===== config.mk =====
export PLATFORM = ihp-sg13g2
export DESIGN_NAME = de_stage_reg
export DESIGN_NICKNAME = d
export VERILOG_FILES = /design/src/rtl/core_pkg.sv /design/src/rtl/wb_bypass_mux.sv /design/src/rtl/de_stage_reg.sv
export SDC_FILE = /design/constraint.sdc
export NUM_CORES = 1
export LEC_CHECK = 0
export ABC_CLOCK_PERIOD_IN_PS = 4100
export BUFFER_PORTS_ARGS = -buffer_cell sg13g2_buf_2
export CAP_MARGIN = 10
export CORE_MARGIN = 35
export CORE_UTILIZATION = 55
export CTS_BUF_LIST = sg13g2_buf_2
export CTS_CLUSTER_SIZE = 6
export DETAILED_ROUTE_END_ITERATION = 10
export GPL_TIMING_DRIVEN = 0
export PLACE_DENSITY = 0.95
export SLEW_MARGIN = 20
export SYNTH_ARGS = -nofsm -noshare
export SYNTH_HDL_FRONTEND = slang
export SYNTH_HIERARCHICAL = 1
export SYNTH_SLANG_ARGS = --single-unit

===== constraint.sdc =====
create_clock -name clk -period 4.1 [get_ports clk]
set_input_delay 0.615 -clock clk [delete_from_list [all_inputs] [get_ports clk]]
set_output_delay 0.615 -clock clk [all_outputs]
set_load 0.02 [all_outputs]

===== src/rtl/core_pkg.sv =====
// Shared RV32I core definitions: datapath widths and the packed control-bundle layout
// used by the decode, execute and forwarding logic.
package core_pkg;

   localparam int unsigned XLEN    = 32;
   localparam int unsigned ALUOP_W = 4;
   localparam int unsigned CTRL_W  = 8;

   // Bit positions inside {RegWrite,MemRead,MemWrite,MemToReg,ALUSrc,Branch,Jump,Valid}
   localparam int unsigned CTRL_REGWRITE = 7;
   localparam int unsigned CTRL_MEMREAD  = 6;
   localparam int unsigned CTRL_MEMWRITE = 5;
   localparam int unsigned CTRL_MEMTOREG = 4;
   localparam int unsigned CTRL_ALUSRC   = 3;
   localparam int unsigned CTRL_BRANCH   = 2;
   localparam int unsigned CTRL_JUMP     = 1;
   localparam int unsigned CTRL_VALID    = 0;

   localparam logic [CTRL_W-1:0] BUBBLE = '0;

endpackage


===== src/rtl/wb_bypass_mux.sv =====
// Writeback-to-decode operand bypass: forwards WB data when the retiring write targets idx_i.
module wb_bypass_mux #(
   parameter int unsigned Width = core_pkg::XLEN
) (
   input  logic             reg_write_w_i,
   input  logic [4:0]       rd_w_i,
   input  logic [4:0]       idx_i,
   input  logic [Width-1:0] wd_w_i,
   input  logic [Width-1:0] data_i,
   output logic [Width-1:0] data_o
);

   logic hit;

   // x0 is hard-wired zero, so a write to it must never be forwarded
   assign hit    = reg_write_w_i & (rd_w_i != 5'd0) & (rd_w_i == idx_i);
   assign data_o = hit ? wd_w_i : data_i;

endmodule


===== src/rtl/de_stage_reg.sv =====
// Decode->Execute pipeline register with load-use bubble insertion, flush, hold with
// writeback refresh, capture-time writeback bypass and a bubble counter.
module de_stage_reg #(
   parameter int unsigned XLEN    = core_pkg::XLEN,
   parameter int unsigned ALUOP_W = core_pkg::ALUOP_W
) (
   input  logic               clk,
   input  logic               rst,
   input  logic [XLEN-1:0]    PC_FD,
   input  logic [4:0]         RS1_FD,
   input  logic [4:0]         RS2_FD,
   input  logic [4:0]         RD_FD,
   input  logic [XLEN-1:0]    IMM_FD,
   input  logic [XLEN-1:0]    RD1_FD,
   input  logic [XLEN-1:0]    RD2_FD,
   input  logic [7:0]         CTRL_FD,
   input  logic [ALUOP_W-1:0] ALUOp_FD,
   input  logic               RegWrite_W,
   input  logic [4:0]         RD_W,
   input  logic [XLEN-1:0]    WD_W,
   input  logic               Flush_DE,
   input  logic               Hold_DE,
   output logic [XLEN-1:0]    PC_DE,
   output logic [4:0]         RS1_DE,
   output logic [4:0]         RS2_DE,
   output logic [4:0]         RD_DE,
   output logic [XLEN-1:0]    IMM_DE,
   output logic [XLEN-1:0]    RD1_DE,
   output logic [XLEN-1:0]    RD2_DE,
   output logic [ALUOP_W-1:0] ALUOp_DE,
   output logic               RegWrite_DE,
   output logic               MemRead_DE,
   output logic               MemWrite_DE,
   output logic               MemToReg_DE,
   output logic               ALUSrc_DE,
   output logic               Branch_DE,
   output logic               Jump_DE,
   output logic               Valid_DE,
   output logic               Stall_FD,
   output logic [31:0]        BubbleCount
);

   import core_pkg::*;

   logic [XLEN-1:0]    pc_q, pc_d, imm_q, imm_d, rd1_q, rd1_d, rd2_q, rd2_d;
   logic [4:0]         rs1_q, rs1_d, rs2_q, rs2_d, rd_q, rd_d;
   logic [7:0]         ctrl_q, ctrl_d;
   logic [ALUOP_W-1:0] aluop_q, aluop_d;
   logic [31:0]        bubble_cnt_q, bubble_cnt_d;

   logic            load_use;
   logic [4:0]      byp1_idx, byp2_idx;
   logic [XLEN-1:0] byp1_in, byp2_in, byp1_out, byp2_out;

   assign load_use = ctrl_q[CTRL_MEMREAD] & ctrl_q[CTRL_VALID] & (rd_q != 5'd0) &
                     ((rd_q == RS1_FD) | (rd_q == RS2_FD));
   assign Stall_FD = ~rst & (load_use | Hold_DE);

   // One mux pair serves both uses: refresh of held operands, or bypass of incoming ones
   assign byp1_idx = Hold_DE ? rs1_q : RS1_FD;
   assign byp1_in  = Hold_DE ? rd1_q : RD1_FD;
   assign byp2_idx = Hold_DE ? rs2_q : RS2_FD;
   assign byp2_in  = Hold_DE ? rd2_q : RD2_FD;

   wb_bypass_mux #(.Width(XLEN)) u_byp_rs1 (
      .reg_write_w_i (RegWrite_W),
      .rd_w_i        (RD_W),
      .idx_i         (byp1_idx),
      .wd_w_i        (WD_W),
      .data_i        (byp1_in),
      .data_o        (byp1_out)
   );

   wb_bypass_mux #(.Width(XLEN)) u_byp_rs2 (
      .reg_write_w_i (RegWrite_W),
      .rd_w_i        (RD_W),
      .idx_i         (byp2_idx),
      .wd_w_i        (WD_W),
      .data_i        (byp2_in),
      .data_o        (byp2_out)
   );

   always_comb begin
      pc_d         = pc_q;
      rs1_d        = rs1_q;
      rs2_d        = rs2_q;
      rd_d         = rd_q;
      imm_d        = imm_q;
      rd1_d        = rd1_q;
      rd2_d        = rd2_q;
      ctrl_d       = ctrl_q;
      aluop_d      = aluop_q;
      bubble_cnt_d = bubble_cnt_q;
      if (Flush_DE || (!Hold_DE && load_use)) begin
         pc_d    = '0;
         rs1_d   = '0;
         rs2_d   = '0;
         rd_d    = '0;
         imm_d   = '0;
         rd1_d   = '0;
         rd2_d   = '0;
         ctrl_d  = BUBBLE;
         aluop_d = '0;
         if (!Flush_DE) begin
            bubble_cnt_d = bubble_cnt_q + 32'd1;
         end
      end else if (Hold_DE) begin
         rd1_d = byp1_out;
         rd2_d = byp2_out;
      end else begin
         pc_d    = PC_FD;
         rs1_d   = RS1_FD;
         rs2_d   = RS2_FD;
         rd_d    = RD_FD;
         imm_d   = IMM_FD;
         rd1_d   = byp1_out;
         rd2_d   = byp2_out;
         ctrl_d  = CTRL_FD;
         aluop_d = ALUOp_FD;
      end
   end

   always_ff @(posedge clk) begin
      if (rst) begin
         pc_q         <= '0;
         rs1_q        <= '0;
         rs2_q        <= '0;
         rd_q         <= '0;
         imm_q        <= '0;
         rd1_q        <= '0;
         rd2_q        <= '0;
         ctrl_q       <= BUBBLE;
         aluop_q      <= '0;
         bubble_cnt_q <= '0;
      end else begin
         pc_q         <= pc_d;
         rs1_q        <= rs1_d;
         rs2_q        <= rs2_d;
         rd_q         <= rd_d;
         imm_q        <= imm_d;
         rd1_q        <= rd1_d;
         rd2_q        <= rd2_d;
         ctrl_q       <= ctrl_d;
         aluop_q      <= aluop_d;
         bubble_cnt_q <= bubble_cnt_d;
      end
   end

   assign PC_DE       = pc_q;
   assign RS1_DE      = rs1_q;
   assign RS2_DE      = rs2_q;
   assign RD_DE       = rd_q;
   assign IMM_DE      = imm_q;
   assign RD1_DE      = rd1_q;
   assign RD2_DE      = rd2_q;
   assign ALUOp_DE    = aluop_q;
   assign RegWrite_DE = ctrl_q[CTRL_REGWRITE];
   assign MemRead_DE  = ctrl_q[CTRL_MEMREAD];
   assign MemWrite_DE = ctrl_q[CTRL_MEMWRITE];
   assign MemToReg_DE = ctrl_q[CTRL_MEMTOREG];
   assign ALUSrc_DE   = ctrl_q[CTRL_ALUSRC];
   assign Branch_DE   = ctrl_q[CTRL_BRANCH];
   assign Jump_DE     = ctrl_q[CTRL_JUMP];
   assign Valid_DE    = ctrl_q[CTRL_VALID];
   assign BubbleCount = bubble_cnt_q;

endmodule

# Word-level counts from Yosys, hierarchy flattened

Index checks and enable logic that the tools add are counted.

Flip-flop bits (word level): 187
Bits of input ports: 197

Add/sub/neg operators: 1
Equality and inequality tests: 6
Muxes and demuxes: 6
Bitwise operators: 11
Reduce and logical (&&, ||, !) cells: 7

Operators by type and width:

| cell                                                   | number |
|---|---|
| 2-to-1 mux 32 bit                                      | 4 |
| adder 32 x 1 -> 32 bit (second input constant)         | 1 |
| equality test 5 bit                                    | 4 |
| 2-to-1 mux 5 bit                                       | 2 |
| nonzero test 5 bit                                     | 2 |
| AND 1 bit                                              | 7 |
| inequality test 2 x 1 -> 1 bit (second input constant) | 2 |
| inverter 1 bit                                         | 2 |
| OR 1 bit                                               | 2 |
| AND reduction 2 bit                                    | 1 |
| OR reduction 2 bit                                     | 1 |
| logical AND 1 bit                                      | 1 |
| logical NOT 1 bit                                      | 1 |
| logical OR 1 bit                                       | 1 |

# Logic depth before layout (Yosys ltp)

Gate-level depths: netlist of the first run.

Word-level depth: 6
Gate-level depth with buffers: 13
Gate-level depth less buffers: 9

# Cells and area by module

Netlist of the first run, hierarchy kept.

By module, submodules not included:

| module        | instances | cells each | area each (sq um) | seq. area each (sq um) |
|---|---|---|---|---|
| de_stage_reg  | 1         | 936        | 16,679.7          | 9,160.9 |
| wb_bypass_mux | 2         | 46         | 780.2             | 0.0 |

# Least setup slack after synthesis of the first run

No wires, ideal clock.

Path type: input-to-output
Start: in RS2_FD[2]
End: out Stall_FD
Arrival: 1.489 ns
Data required time: 3.485 ns
Path slack: 1.996 ns
Stages on the path: 7
Buffers on the path: 2
Path through: xor2_1 nor3_1 a22oi_1 buf_4 buf_1 o21ai_1 nor2b_1

Word-level cells in the longest chain between the ends: 5

RTL lines:

| what                | RTL line           | RTL |
|---|---|---|
| start: declaration  | de_stage_reg.sv:11 | `input logic [4:0] RS2_FD,` |
| equality test 5 bit | de_stage_reg.sv:56 | `((rd_q == RS1_FD) \| (rd_q == RS2_FD));` |
| OR 1 bit            | de_stage_reg.sv:56 |  |
| AND 1 bit           | de_stage_reg.sv:55 | `assign load_use = ctrl_q[CTRL_MEMREAD] & ctrl_q[CTRL_VALID] & (rd_q != 5'd0) &` |
| OR 1 bit            | de_stage_reg.sv:57 | `assign Stall_FD = ~rst & (load_use \| Hold_DE);` |
| AND 1 bit           | de_stage_reg.sv:57 |  |
| end: declaration    | de_stage_reg.sv:39 | `output logic Stall_FD,` |

Every way passes these cells.

# Worst setup path in the final report of the first run

Start: reg rd_q[3] (netlist: RD_DE[3])
End: out Stall_FD

Word-level cells in the longest chain between the ends: 5
Elaborated cells on any way between the ends: 8
Those cells by class: eq/ne (2); bitwise (5); reduce/logical (1)

RTL lines:

| what                                                      | RTL line                               | RTL |
|---|---|---|
| start: declaration                                        | de_stage_reg.sv:46                     | `logic [4:0] rs1_q, rs1_d, rs2_q, rs2_d, rd_q, rd_d;` |
| start signal: assignment                                  | de_stage_reg.sv:139                    | `rd_q <= rd_d;` |
| equality test 5 bit or nonzero test 5 bit (tied branches) | de_stage_reg.sv:56, de_stage_reg.sv:55 |  |
| OR 1 bit or AND 1 bit (tied branches)                     | de_stage_reg.sv:56, de_stage_reg.sv:55 |  |
| AND 1 bit *                                               | de_stage_reg.sv:55                     |  |
| OR 1 bit *                                                | de_stage_reg.sv:57                     |  |
| AND 1 bit *                                               | de_stage_reg.sv:57                     |  |

Every way passes the cells marked *; elsewhere a longest branch is shown, timed or not.

==> flow_metrics.py, run 1 <==
metrics = {
    "finish": {
        "final_nets": 1925,
        "num_antenna_cells": 0,
        "mostFrequentLayoutCells": "buf_2, dfrbpq_1, tiehi",
        "mostFrequentLayoutCell": "buf_2",
        "area_growth_pct": 32.2,
        "final_area_um2": 24100,
        "fillers": 1361,
        "final_layout_size_suffix_gt1_share_pct": 28.1,
    },
    "floorplan": {
        "coreArea_um2": 32300,
        "design.die.area_um2": 63600,
        "fp.dieW_um": 252,
        "ios": 385,
        "die_height_um": 252,
        "n_tap_cell": 0,
        "rows": 47,
        "start_util_pct": 56.4,
    },
    "sta": {
        "rsz0062_at_grt": "no",
        "min_period_ns": 2.52,
        "max_freq_ghz": 0.397,
        "tightest_slew_ns": 0.306,
        "final_hold_viol_count": 0,
        "drv_fanout": 1,
        "report.final.slew_viol_count": 0,
        "period_share_pct": 61.4,
        "slew-limit-headroom_pct": 87.8,
        "finalClockSkew_ns": 0.0209,
        "tns_ns": 0,
        "finalSetupViolations": 0,
    },
    "yosys": {
        "yosysWarnings": 5,
        "syn_area_um2": 18200,
        "ys_ff_latch": 187,
        "synthesis.instances": 1028,
        "synth_cell_types": 31,
        "seq_area_frac_synth_pct": 50.2,
        "avgSynthCellArea_um2": 17.7,
    },
    "detailed_routing": {
        "metal4_length_mm": 3.97,
        "drt_iter0_drc": 779,
        "vias_per_cell": 5.82,
        "route.metal3.wl_mm": 27.3,
        "drc": 0,
        "drtPass1Iterations": 5,
        "wl_metal2_mm": 28.5,
        "ant_nets": 0,
        "wirelength_mm": 59.8,
        "via_count": 10100,
        "wire_per_inst_um": 34.5,
    },
    "pwr": {
        "peakVddDrop_mv": 1.57,
        "p_leak_nw": 677,
        "p_per_area_nw_per_um2": 149,
    },
    "grt": {
        "grt_pass1_vias": 10100,
        "grt_pass1_wl_mm": 84.1,
        "grt_max_degree": 17,
        "antenna_found_initial": 0,
        "grt-ovfl-total": 0,
        "grt_use_total_pct": 11.9,
    },
    "setup_path": {
        "crit_path_start": "RD_DE[3]$_SDFFE_PP0N_",
        "r2r_setup_slack_ns": 2.33,
        "reg2regPathDepth": 12,
        "path_class": "flop to output pin",
        "r2r-start": "RS1_DE[4]$_SDFF_PP0_",
        "cp.arrival_ns": 1.90,
        "worstSetupStartpointType": "flop",
        "crit_path_max_fanout": 8,
        "r2r_end": "RD1_DE[15]$_SDFF_PP0_",
        "endpoint_kind": "output pin",
        "cp_data_required_time_ns": 3.48,
        "cp-endpoint": "Stall_FD",
    },
    "clock_network": {
        "cts_tree": "built",
        "clkLatencyLatePin_ns": 0.45,
        "cts_hold_buf": 0,
        "numCtsBuffers": 49,
        "ctsLongestPathBuffers": 3,
        "cts.clk_slew.worst_paths_ns": 0.07,
        "cts-root-buf": "buf_2",
        "cts_resized": 0,
        "cts_htree_levels": 5,
        "cts_setup_buffers": 0,
        "clock_sinks": 187,
    },
    "min_path": {
        "hold_path.class": "input pin to flop",
        "hold_start": "IMM_FD[3]",
    },
    "status": {
        "status": "complete, but fails checks",
        "violations": "max-fanout violations",
    },
    "placement": {
        "placed_area_um2": 23600,
        "dp_hpwl_mm": 49.9,
        "numPortBuffers": 383,
        "routabilityCongestion": 0.638,
    },
    "job": {
        "drv_cap": 0,
    },
}
worst min-delay path by stage:
| stage | end | slack (ns) | cells past startpoint |
|---|---|---|---|
| after global routing | PC_DE[29]$_SDFFE_PP0N_ | 0.27 | 3 |
| final | IMM_DE[3]$_SDFFE_PP0N_ | 0.35 | 3 |
| after CTS | PC_DE[9]$_SDFFE_PP0N_ | 0.32 | 3 |
| after global placement | PC_DE[4]$_SDFFE_PP0N_ | 0.34 | 3 |
| after detailed placement | PC_DE[4]$_SDFFE_PP0N_ | 0.34 | 3 |
| after floorplan | BubbleCount[11]$_SDFFE_PP0P_ | 0.38 | 2 |
routing by layer:
layer / track usage, % / vias to the layer above / part of all wire, %
Metal1: - / 4839 / -
Metal2: 28.2 / 4676 / 48
Metal3: 19.4 / 549 / 46
Metal4: 0.946 / 4 / 6.6
Metal5: 0 / - / 0.062
stage by stage:
step,setup WS (ns),total power [W],instances,hold slack (ns),util [%]
2_1_floorplan,2.00,0.00277,1214,0.378,-
3_3_place_gp,1.72,0.00292,1597,0.335,71.4
3_5_place_dp,1.41,0.00295,1677,0.339,73.2
4_1_cts,1.55,0.00358,1731,0.317,74.6
5_1_grt,1.38,0.00369,1731,0.273,74.6
6_report,1.58,0.00359,1731,0.350,74.6
Yosys cell counts:
library cell	number	area, um2
or4_1	1	14.5
buf_2	20	181
nor2_2	1	10.9
xnor2_1	2	29.0
or3_1	1	12.7
nand2_1	14	102
nor4_2	7	152
nand3b_1	1	12.7
nor2b_1	25	227
buf_16	1	45.4
or2_1	3	27.2
inv_1	85	463
dfrbpq_1	187	9160
and3_1	3	38.1
and2_1	92	835
nand4_1	7	76.2
buf_8	7	165
tiehi	1	7.26
buf_4	5	72.6
nor4_1	8	87.1
a22oi_1	1	10.8
buf_1	55	399
a21oi_1	92	835
and4_1	3	43.5
xor2_1	16	232
nor2_1	41	298
nor3_2	13	212
o21ai_1	5	45.4
mux2_1	159	2880
nor3_1	167	1520
nand3_1	5	45.4
sequential cells by signal (all words and copies together) (netlist names):
name         flops
IMM_DE          32
ctrl_q           8
RS1_DE           5
RD2_DE          32
RD_DE            5
RS2_DE           5
BubbleCount     32
PC_DE           32
RD1_DE          32
ALUOp_DE         4
final cells by class:
| class | count | area, um2 | share of cell area [%] |
|---|---|---|---|
| inverter | 85 | 463 | 1.92 |
| sequential | 187 | 9160 | 38.0 |
| clock buffer | 49 | 445 | 1.84 |
| timing repair buffer | 463 | 4060 | 16.8 |
| tie | 187 | 1360 | 5.63 |
| clock inverter | 5 | 27.2 | 0.113 |
| buffer | 88 | 864 | 3.58 |
| multi-input combinational | 667 | 7750 | 32.1 |
kinds of logic (layout without fill, tap and decap cells):
family	after synthesis	in the layout	synth area share [%]
compound gates	98	98	4.88
xor+xnor	18	18	1.43
buf+inv	173	690	7.27
flops	187	187	50.2
mux	159	159	15.8
other cells	1	187	0.0398
simple gates	392	392	20.3
power breakdown:
part           total [W]  switching [W]  internal [W]
Combinational   0.000395       0.000218      0.000177
Sequential       0.00252      0.0000184       0.00250
Clock           0.000678       0.000437      0.000241
worst max-delay path: stages, from the launching register on:
cell and delay, ns:
dfrbpq_1 0.25, xor2_1 0.13, nor3_1 0.15, a22oi_1 0.10, buf_4 0.13, buf_1 0.13, buf_1 0.21, o21ai_1 0.13
nor2b_1 0.12, buf_2 0.13
Note: power is estimated with default switching activity, not from simulation.
==> inputs of run 2 (changes only) <==
--- a/config.mk
+++ b/config.mk
@@ -5,16 +5,17 @@
 export SDC_FILE = /design/constraint.sdc
 export NUM_CORES = 1
 export LEC_CHECK = 0
-export ABC_CLOCK_PERIOD_IN_PS = 4100
+export ABC_AREA = 1
+export ABC_CLOCK_PERIOD_IN_PS = 2600
 export BUFFER_PORTS_ARGS = -buffer_cell sg13g2_buf_2
 export CAP_MARGIN = 10
 export CORE_MARGIN = 35
-export CORE_UTILIZATION = 55
+export CORE_UTILIZATION = 52
 export CTS_BUF_LIST = sg13g2_buf_2
 export CTS_CLUSTER_SIZE = 6
 export DETAILED_ROUTE_END_ITERATION = 10
 export GPL_TIMING_DRIVEN = 0
-export PLACE_DENSITY = 0.95
+export PLACE_DENSITY = 0.93
 export SLEW_MARGIN = 20
 export SYNTH_ARGS = -nofsm -noshare
 export SYNTH_HDL_FRONTEND = slang
==> constraint.sdc (replaced) <==
create_clock -name clk -period 2.6 [get_ports clk]
set_input_delay 0.39 -clock clk [delete_from_list [all_inputs] [get_ports clk]]
set_output_delay 0.39 -clock clk [all_outputs]
set_load 0.02 [all_outputs]
==> flow_metrics.py, run 2 <==
metrics = {
    "yosys": {
        "synthesis.instances": 1060,
        "ys_ff_latch": 187,
        "ys.flop_type": "dfrbpq_1",
        "seq_area_frac_synth_pct": 53.7,
        "syn_area_um2": 17100,
        "yosys.area.top_type_share_pct": 53.7,
        "avgSynthCellArea_um2": 16.1,
        "synth_most_common_cell": "nand2_1",
        "synth_cell_types": 30,
        "synth_area_leaders": "dfrbpq_1, nand2_1, mux2_1",
        "synth_top_cell_by_area": "dfrbpq_1",
        "yosysWarnings": 5,
        "netlist_top_cells_count": "nand2_1, dfrbpq_1, a21oi_1",
    },
    "placement": {
        "numPortBuffers": 383,
        "routabilityCongestion": 0.631,
        "dp_hpwl_mm": 46.8,
        "dpl_worst_slack_ns": -0.0380,
    },
    "floorplan": {
        "rows": 47,
        "ios": 385,
        "n_tap_cell": 0,
        "coreArea_um2": 32100,
        "fp.dieW_um": 251,
        "design.die.area_um2": 63100,
        "die_height_um": 251,
        "start_util_pct": 53.1,
    },
    "pwr": {
        "swShare_pct": 18.4,
        "p_leak_nw": 714,
        "power.switching_w": 0.00104,
        "seq_power_share_pct": 70.3,
        "clockPowerShare_pct": 18.5,
        "p_per_area_nw_per_um2": 247,
        "combPwrFrac_pct": 11.2,
        "p_int_w": 0.00461,
        "peakVddDrop_mv": 5.81,
    },
    "sta": {
        "report.final.slew_viol_count": 0,
        "tns_ns": 0,
        "max_freq_ghz": 0.434,
        "rsz0062_at_grt": "no",
        "final_hold_viol_count": 0,
        "finalSetupViolations": 0,
        "finalClockSkew_ns": 0.0181,
        "drv_fanout": 1,
        "tightest_slew_ns": 0.285,
        "slew-limit-headroom_pct": 88.6,
        "period_share_pct": 88.6,
        "min_period_ns": 2.30,
        "fin_ws_ns": 0.297,
    },
    "finish": {
        "mostFrequentLayoutCells": "buf_2, nand2_1, dfrbpq_1, tiehi, buf_1",
        "mostFrequentLayoutCell": "buf_2",
        "final_nets": 1942,
        "num_antenna_cells": 0,
        "area_growth_pct": 33.8,
        "fillers": 1504,
        "final_layout_size_suffix_gt1_share_pct": 26.4,
    },
    "clock_network": {
        "cts_resized": 0,
        "cts-root-buf": "buf_2",
        "cts.clk_slew.worst_paths_ns": 0.07,
        "ctsLongestPathBuffers": 3,
        "clock_sinks": 187,
        "numCtsBuffers": 49,
        "cts_tree": "built",
        "clkLatencyLatePin_ns": 0.45,
        "cts_htree_levels": 5,
        "cts_hold_buf": 0,
        "cts_setup_buffers": 0,
    },
    "min_path": {
        "hold_path.class": "input pin to flop",
    },
    "grt": {
        "grt_pass1_wl_mm": 75.5,
        "antenna_found_initial": 0,
        "grt_max_degree": 17,
        "grt-ovfl-total": 0,
        "grt_use_total_pct": 11.0,
        "grt_pass1_vias": 9385,
    },
    "setup_path": {
        "cp_data_required_time_ns": 2.93,
        "endpoint_kind": "flop",
        "cp.arrival_ns": 2.63,
        "crit_path_max_fanout": 5,
        "path_class": "flop to flop",
        "worstSetupStartpointType": "flop",
    },
    "detailed_routing": {
        "metal4_length_mm": 2.11,
        "ant_nets": 0,
        "drtPass1Iterations": 4,
        "wl_metal2_mm": 27.6,
        "drt_iter0_drc": 543,
        "via_count": 9484,
        "vias_per_cell": 5.43,
        "wirelength_mm": 54.3,
        "wire_per_inst_um": 31.1,
        "drc": 0,
        "route.metal3.wl_mm": 24.6,
    },
    "job": {
        "drv_cap": 0,
    },
    "status": {
        "status": "complete, but fails checks",
        "violations": "max-fanout violations",
    },
}
## run 2: cell types whose count changed after synthesis, moves of 12 or more
cell     change
nand2_1    +311
nor3_1     -138
mux2_1      -85
buf_2       -12
nor2b_1     +56
and2_1      -90
nand3_1     +70
inv_1       -52
## run 2: per-layer routing
metal	global-route usage (%)	part of all wire (%)	vias up
Metal4	0.254	3.9	6
Metal2	26.9	51	4372
Metal5	0	0.096	-
Metal1	-	-	4771
Metal3	17.7	45	335
## run 2: logic make-up after synthesis
family / after synthesis / synth area share (%)
AO/OA/AOI/OAI: 92 / 4.89
buffers and inverters: 104 / 4.51
flip-flops: 187 / 53.7
multiplexers: 74 / 7.87
AND/OR/NAND/NOR: 588 / 27.8
XOR/XNOR: 14 / 1.19
other: 1 / 0.0425
## run 2: per-stage QoR
stage | instances | instance area, um2 | utilization [%] | hold slack (ns) | power [W]
after global routing | 1748 | 22800 | 71.0 | 0.0181 | 0.00581
final | 1748 | 22800 | 71.0 | 0.107 | 0.00565
after detailed placement | 1693 | 22400 | 69.5 | 0.294 | 0.00467
after floorplan | 1246 | 18400 | - | 0.336 | 0.00438
after CTS | 1747 | 22800 | 71.0 | 0.0810 | 0.00564
after global placement | 1629 | 21900 | 68.1 | 0.285 | 0.00462
## run 2: path summary, 6_finish.rpt
path / startpoint / end / slack (ns) / cells after the start
worst max register to register: RD_DE[4]$_SDFFE_PP0N_ / BubbleCount[28]$_SDFFE_PP0P_ / 0.30 / 15
worst min register to register: PC_DE[16]$_SDFFE_PP0N_ / PC_DE[16]$_SDFFE_PP0N_ / 0.32 / 2
worst max-delay path: RD_DE[4]$_SDFFE_PP0N_ / BubbleCount[28]$_SDFFE_PP0P_ / 0.30 / 15
worst min-delay path: PC_FD[31] / PC_DE[31]$_SDFFE_PP0N_ / 0.11 / 3
## run 2: power by group through the flow
stage | logic [W] | clock network (W) | registers, W
3_3_place_gp | 0.000573 | 0 | 0.00405
3_5_place_dp | 0.000617 | 0 | 0.00405
6_report | 0.000630 | 0.00105 | 0.00397
4_1_cts | 0.000621 | 0.00105 | 0.00397
5_1_grt | 0.000684 | 0.00116 | 0.00397
2_1_floorplan | 0.000296 | 0 | 0.00409
## run 2: final cells by class
cell class / count / area (um2) / area share (%)
Buffer: 68 / 568 / 2.49
Timing Repair Buffer: 448 / 3950 / 17.3
Clock buffer: 49 / 445 / 1.95
Tie cell: 187 / 1360 / 5.94
Multi-Input combinational cell: 768 / 7130 / 31.2
Clock inverter: 5 / 27.2 / 0.119
Inverter: 36 / 201 / 0.882
Sequential cell: 187 / 9160 / 40.1
## run 2: critical path, cell delays in order, from the launching register on
cell and delay (ns):
dfrbpq_1 0.28, xnor2_1 0.15, nand2_1 0.07, nor2_1 0.07, nand2_1 0.07, nand2_2 0.06, nand4_1 0.17, nor3_2 0.19
nand4_1 0.23, nor3_2 0.18, nand3_1 0.26, nor4_2 0.25, inv_2 0.07, nor2b_2 0.06, nor2_1 0.05, nor2_2 0.04
==> inputs of run 3 (changes only) <==
--- a/config.mk
+++ b/config.mk
@@ -8,14 +8,14 @@
 export ABC_AREA = 1
 export ABC_CLOCK_PERIOD_IN_PS = 2600
 export BUFFER_PORTS_ARGS = -buffer_cell sg13g2_buf_2
-export CAP_MARGIN = 10
 export CORE_MARGIN = 35
 export CORE_UTILIZATION = 52
 export CTS_BUF_LIST = sg13g2_buf_2
 export CTS_CLUSTER_SIZE = 6
 export DETAILED_ROUTE_END_ITERATION = 10
 export GPL_TIMING_DRIVEN = 0
-export PLACE_DENSITY = 0.93
+export PLACE_DENSITY = 0.89
+export REMOVE_ABC_BUFFERS = 1
 export SLEW_MARGIN = 20
 export SYNTH_ARGS = -nofsm -noshare
 export SYNTH_HDL_FRONTEND = slang
==> flow_metrics.py, run 3 (synthesis gave the netlist of run 2 again) <==
metrics = {
    "sta": {
        "rsz0062_at_grt": "no",
        "finalSetupViolations": 0,
        "min_period_ns": 2.46,
        "final_hold_viol_count": 0,
        "report.final.slew_viol_count": 0,
        "tightest_slew_ns": 0.266,
        "finalClockSkew_ns": 0.0234,
        "slew-limit-headroom_pct": 89.4,
        "max_freq_ghz": 0.406,
        "period_share_pct": 94.7,
        "drv_fanout": 1,
    },
    "finish": {
        "area_growth_pct": 32.4,
        "mostFrequentLayoutCell": "buf_2",
        "final_layout_size_suffix_gt1_share_pct": 26.3,
        "final_area_um2": 22600,
        "num_antenna_cells": 0,
        "fillers": 1557,
        "final_util_pct": 70.3,
        "final_nets": 1916,
        "mostFrequentLayoutCells": "buf_2, nand2_1, dfrbpq_1, tiehi, buf_1",
        "multi_input_area_um2": 7130,
        "seqCellArea_um2": 9160,
    },
    "floorplan": {
        "fp.dieW_um": 251,
        "die_height_um": 251,
        "coreArea_um2": 32100,
        "start_util_pct": 53.1,
        "n_tap_cell": 0,
        "design.die.area_um2": 63100,
        "ios": 385,
        "rows": 47,
    },
    "setup_path": {
        "path_buf_inv": 10,
        "critPathSlowestCell": "nand4_1",
        "critPathMaxStageDelay_ns": 0.23,
        "cp.arrival_ns": 2.80,
        "path_common_cell": "buf_1",
        "worstSetupStartpointType": "input pin",
        "crit_chain": "buf_2 -> buf_1 -> buf_1 -> buf_2 -> buf_1 -> inv_1 -> buf_1 -> nand4_1 -> buf_2 -> nor3_2 -> nand4_1 -> nor3_2 -> nand3_1 -> buf_4 -> nor4_2 -> inv_2 -> nor2b_2 -> nor2_1 -> nor2_2",
        "crit_family": "buffers and inverters",
        "cp_data_required_time_ns": 2.93,
        "path_class": "input pin to flop",
        "endpoint_kind": "flop",
        "crit_path_max_fanout": 8,
    },
    "detailed_routing": {
        "ant_nets": 0,
        "wire_per_inst_um": 31.3,
        "drtPass1Iterations": 5,
        "drc": 0,
        "wirelength_mm": 53.9,
        "vias_per_cell": 5.33,
        "via_count": 9186,
        "drt_iter0_drc": 687,
    },
    "grt": {
        "grt_use_total_pct": 10.8,
        "grt-ovfl-total": 0,
        "grt_max_degree": 17,
        "antenna_found_initial": 0,
        "grt_pass1_vias": 9253,
        "grt_pass1_wl_mm": 74.3,
    },
    "status": {
        "violations": "max-fanout violations",
        "status": "complete, but fails checks",
    },
    "pwr": {
        "p_int_w": 0.00460,
        "p_leak_nw": 719,
        "combPwrFrac_pct": 11.0,
        "seq_power_share_pct": 70.5,
        "clockPowerShare_pct": 18.6,
        "p_per_area_nw_per_um2": 249,
        "peakVddDrop_mv": 13.5,
        "swShare_pct": 18.4,
        "power.switching_w": 0.00103,
        "p_total_w": 0.00563,
    },
    "clock_network": {
        "clock_sinks": 187,
        "cts-root-buf": "buf_2",
        "cts_htree_levels": 5,
        "ctsLongestPathBuffers": 3,
        "cts.clk_slew.worst_paths_ns": 0.08,
        "cts_tree": "built",
        "clkLatencyLatePin_ns": 0.46,
        "numCtsBuffers": 49,
    },
    "placement": {
        "routabilityCongestion": 0.642,
        "numPortBuffers": 384,
        "placed_area_um2": 22100,
        "dp_hpwl_mm": 45.8,
    },
    "job": {
        "drv_cap": 0,
    },
    "min_path": {
        "hold_path.class": "input pin to flop",
    },
}
==> run 3: worst paths after layout <==
path	end	depth (start not counted)	from	slack [ns]
worst min register to register	PC_DE[6]$_SDFFE_PP0N_	2	PC_DE[6]$_SDFFE_PP0N_	0.31
worst min-delay path	IMM_DE[9]$_SDFFE_PP0N_	3	IMM_FD[9]	0.1
worst max-delay path	BubbleCount[28]$_SDFFE_PP0P_	19	Hold_DE	0.14
worst max register to register	BubbleCount[28]$_SDFFE_PP0P_	17	RD_DE[0]$_SDFFE_PP0N_	0.34
==> run 3: tightest hold or removal path, stage by stage <==
cell     delay (ns)
buf_2          0.06
nand2_1        0.03
a21oi_1        0.05
==> run 3: cell type report <==
type / count / share of cell area (%)
Multi-Input combinational cell: 768 / 31.6
Tie cell: 187 / 6.01
Sequential cell: 187 / 40.6
Clock inverter: 5 / 0.120
Clock buffer: 49 / 1.97
Inverter: 36 / 0.892
Timing Repair Buffer: 490 / 18.9
==> run 3: metal layers <==
metal / vias to the layer above / GRT usage (%) / share of wire, % / routed length (um)
Metal1: 4712 / - / - / -
Metal2: 4206 / 25.3 / 48 / 25800
Metal3: 266 / 18.3 / 48 / 25700
Metal4: 2 / 0.426 / 4.3 / 2330
Metal5: - / 0 / 0.011 / 6
==> run 3: power by group through the flow <==
stage / sequential, W / clock, W / combinational [W]
6_report: 0.00397 / 0.00105 / 0.000618
5_1_grt: 0.00397 / 0.00116 / 0.000672
4_1_cts: 0.00397 / 0.00105 / 0.000610
3_5_place_dp: 0.00405 / 0 / 0.000607
3_3_place_gp: 0.00405 / 0 / 0.000623
2_1_floorplan: 0.00409 / 0 / 0.000283
==> run 3: repair_timing <==
action,in CTS,in global routing
setup buffers,3,1
hold buffers,0,0
pin swaps,2,1
endpoints found under the hold margin,0,0
gates resized for setup,0,3
endpoints found under the setup margin,22,41
==> run 3: metrics by stage <==
stage	hold WS (ns)	instances	setup TNS (ns)	setup slack (ns)
2_1_floorplan	0.333	1178	-279.21	-1.82
3_3_place_gp	0.285	1562	-922.03	-5.48
3_5_place_dp	0.295	1664	-29.46	-0.620
4_1_cts	0.0696	1721	0	0.00262
5_1_grt	0.0228	1722	0	0.0149
6_report	0.0965	1722	0	0.138
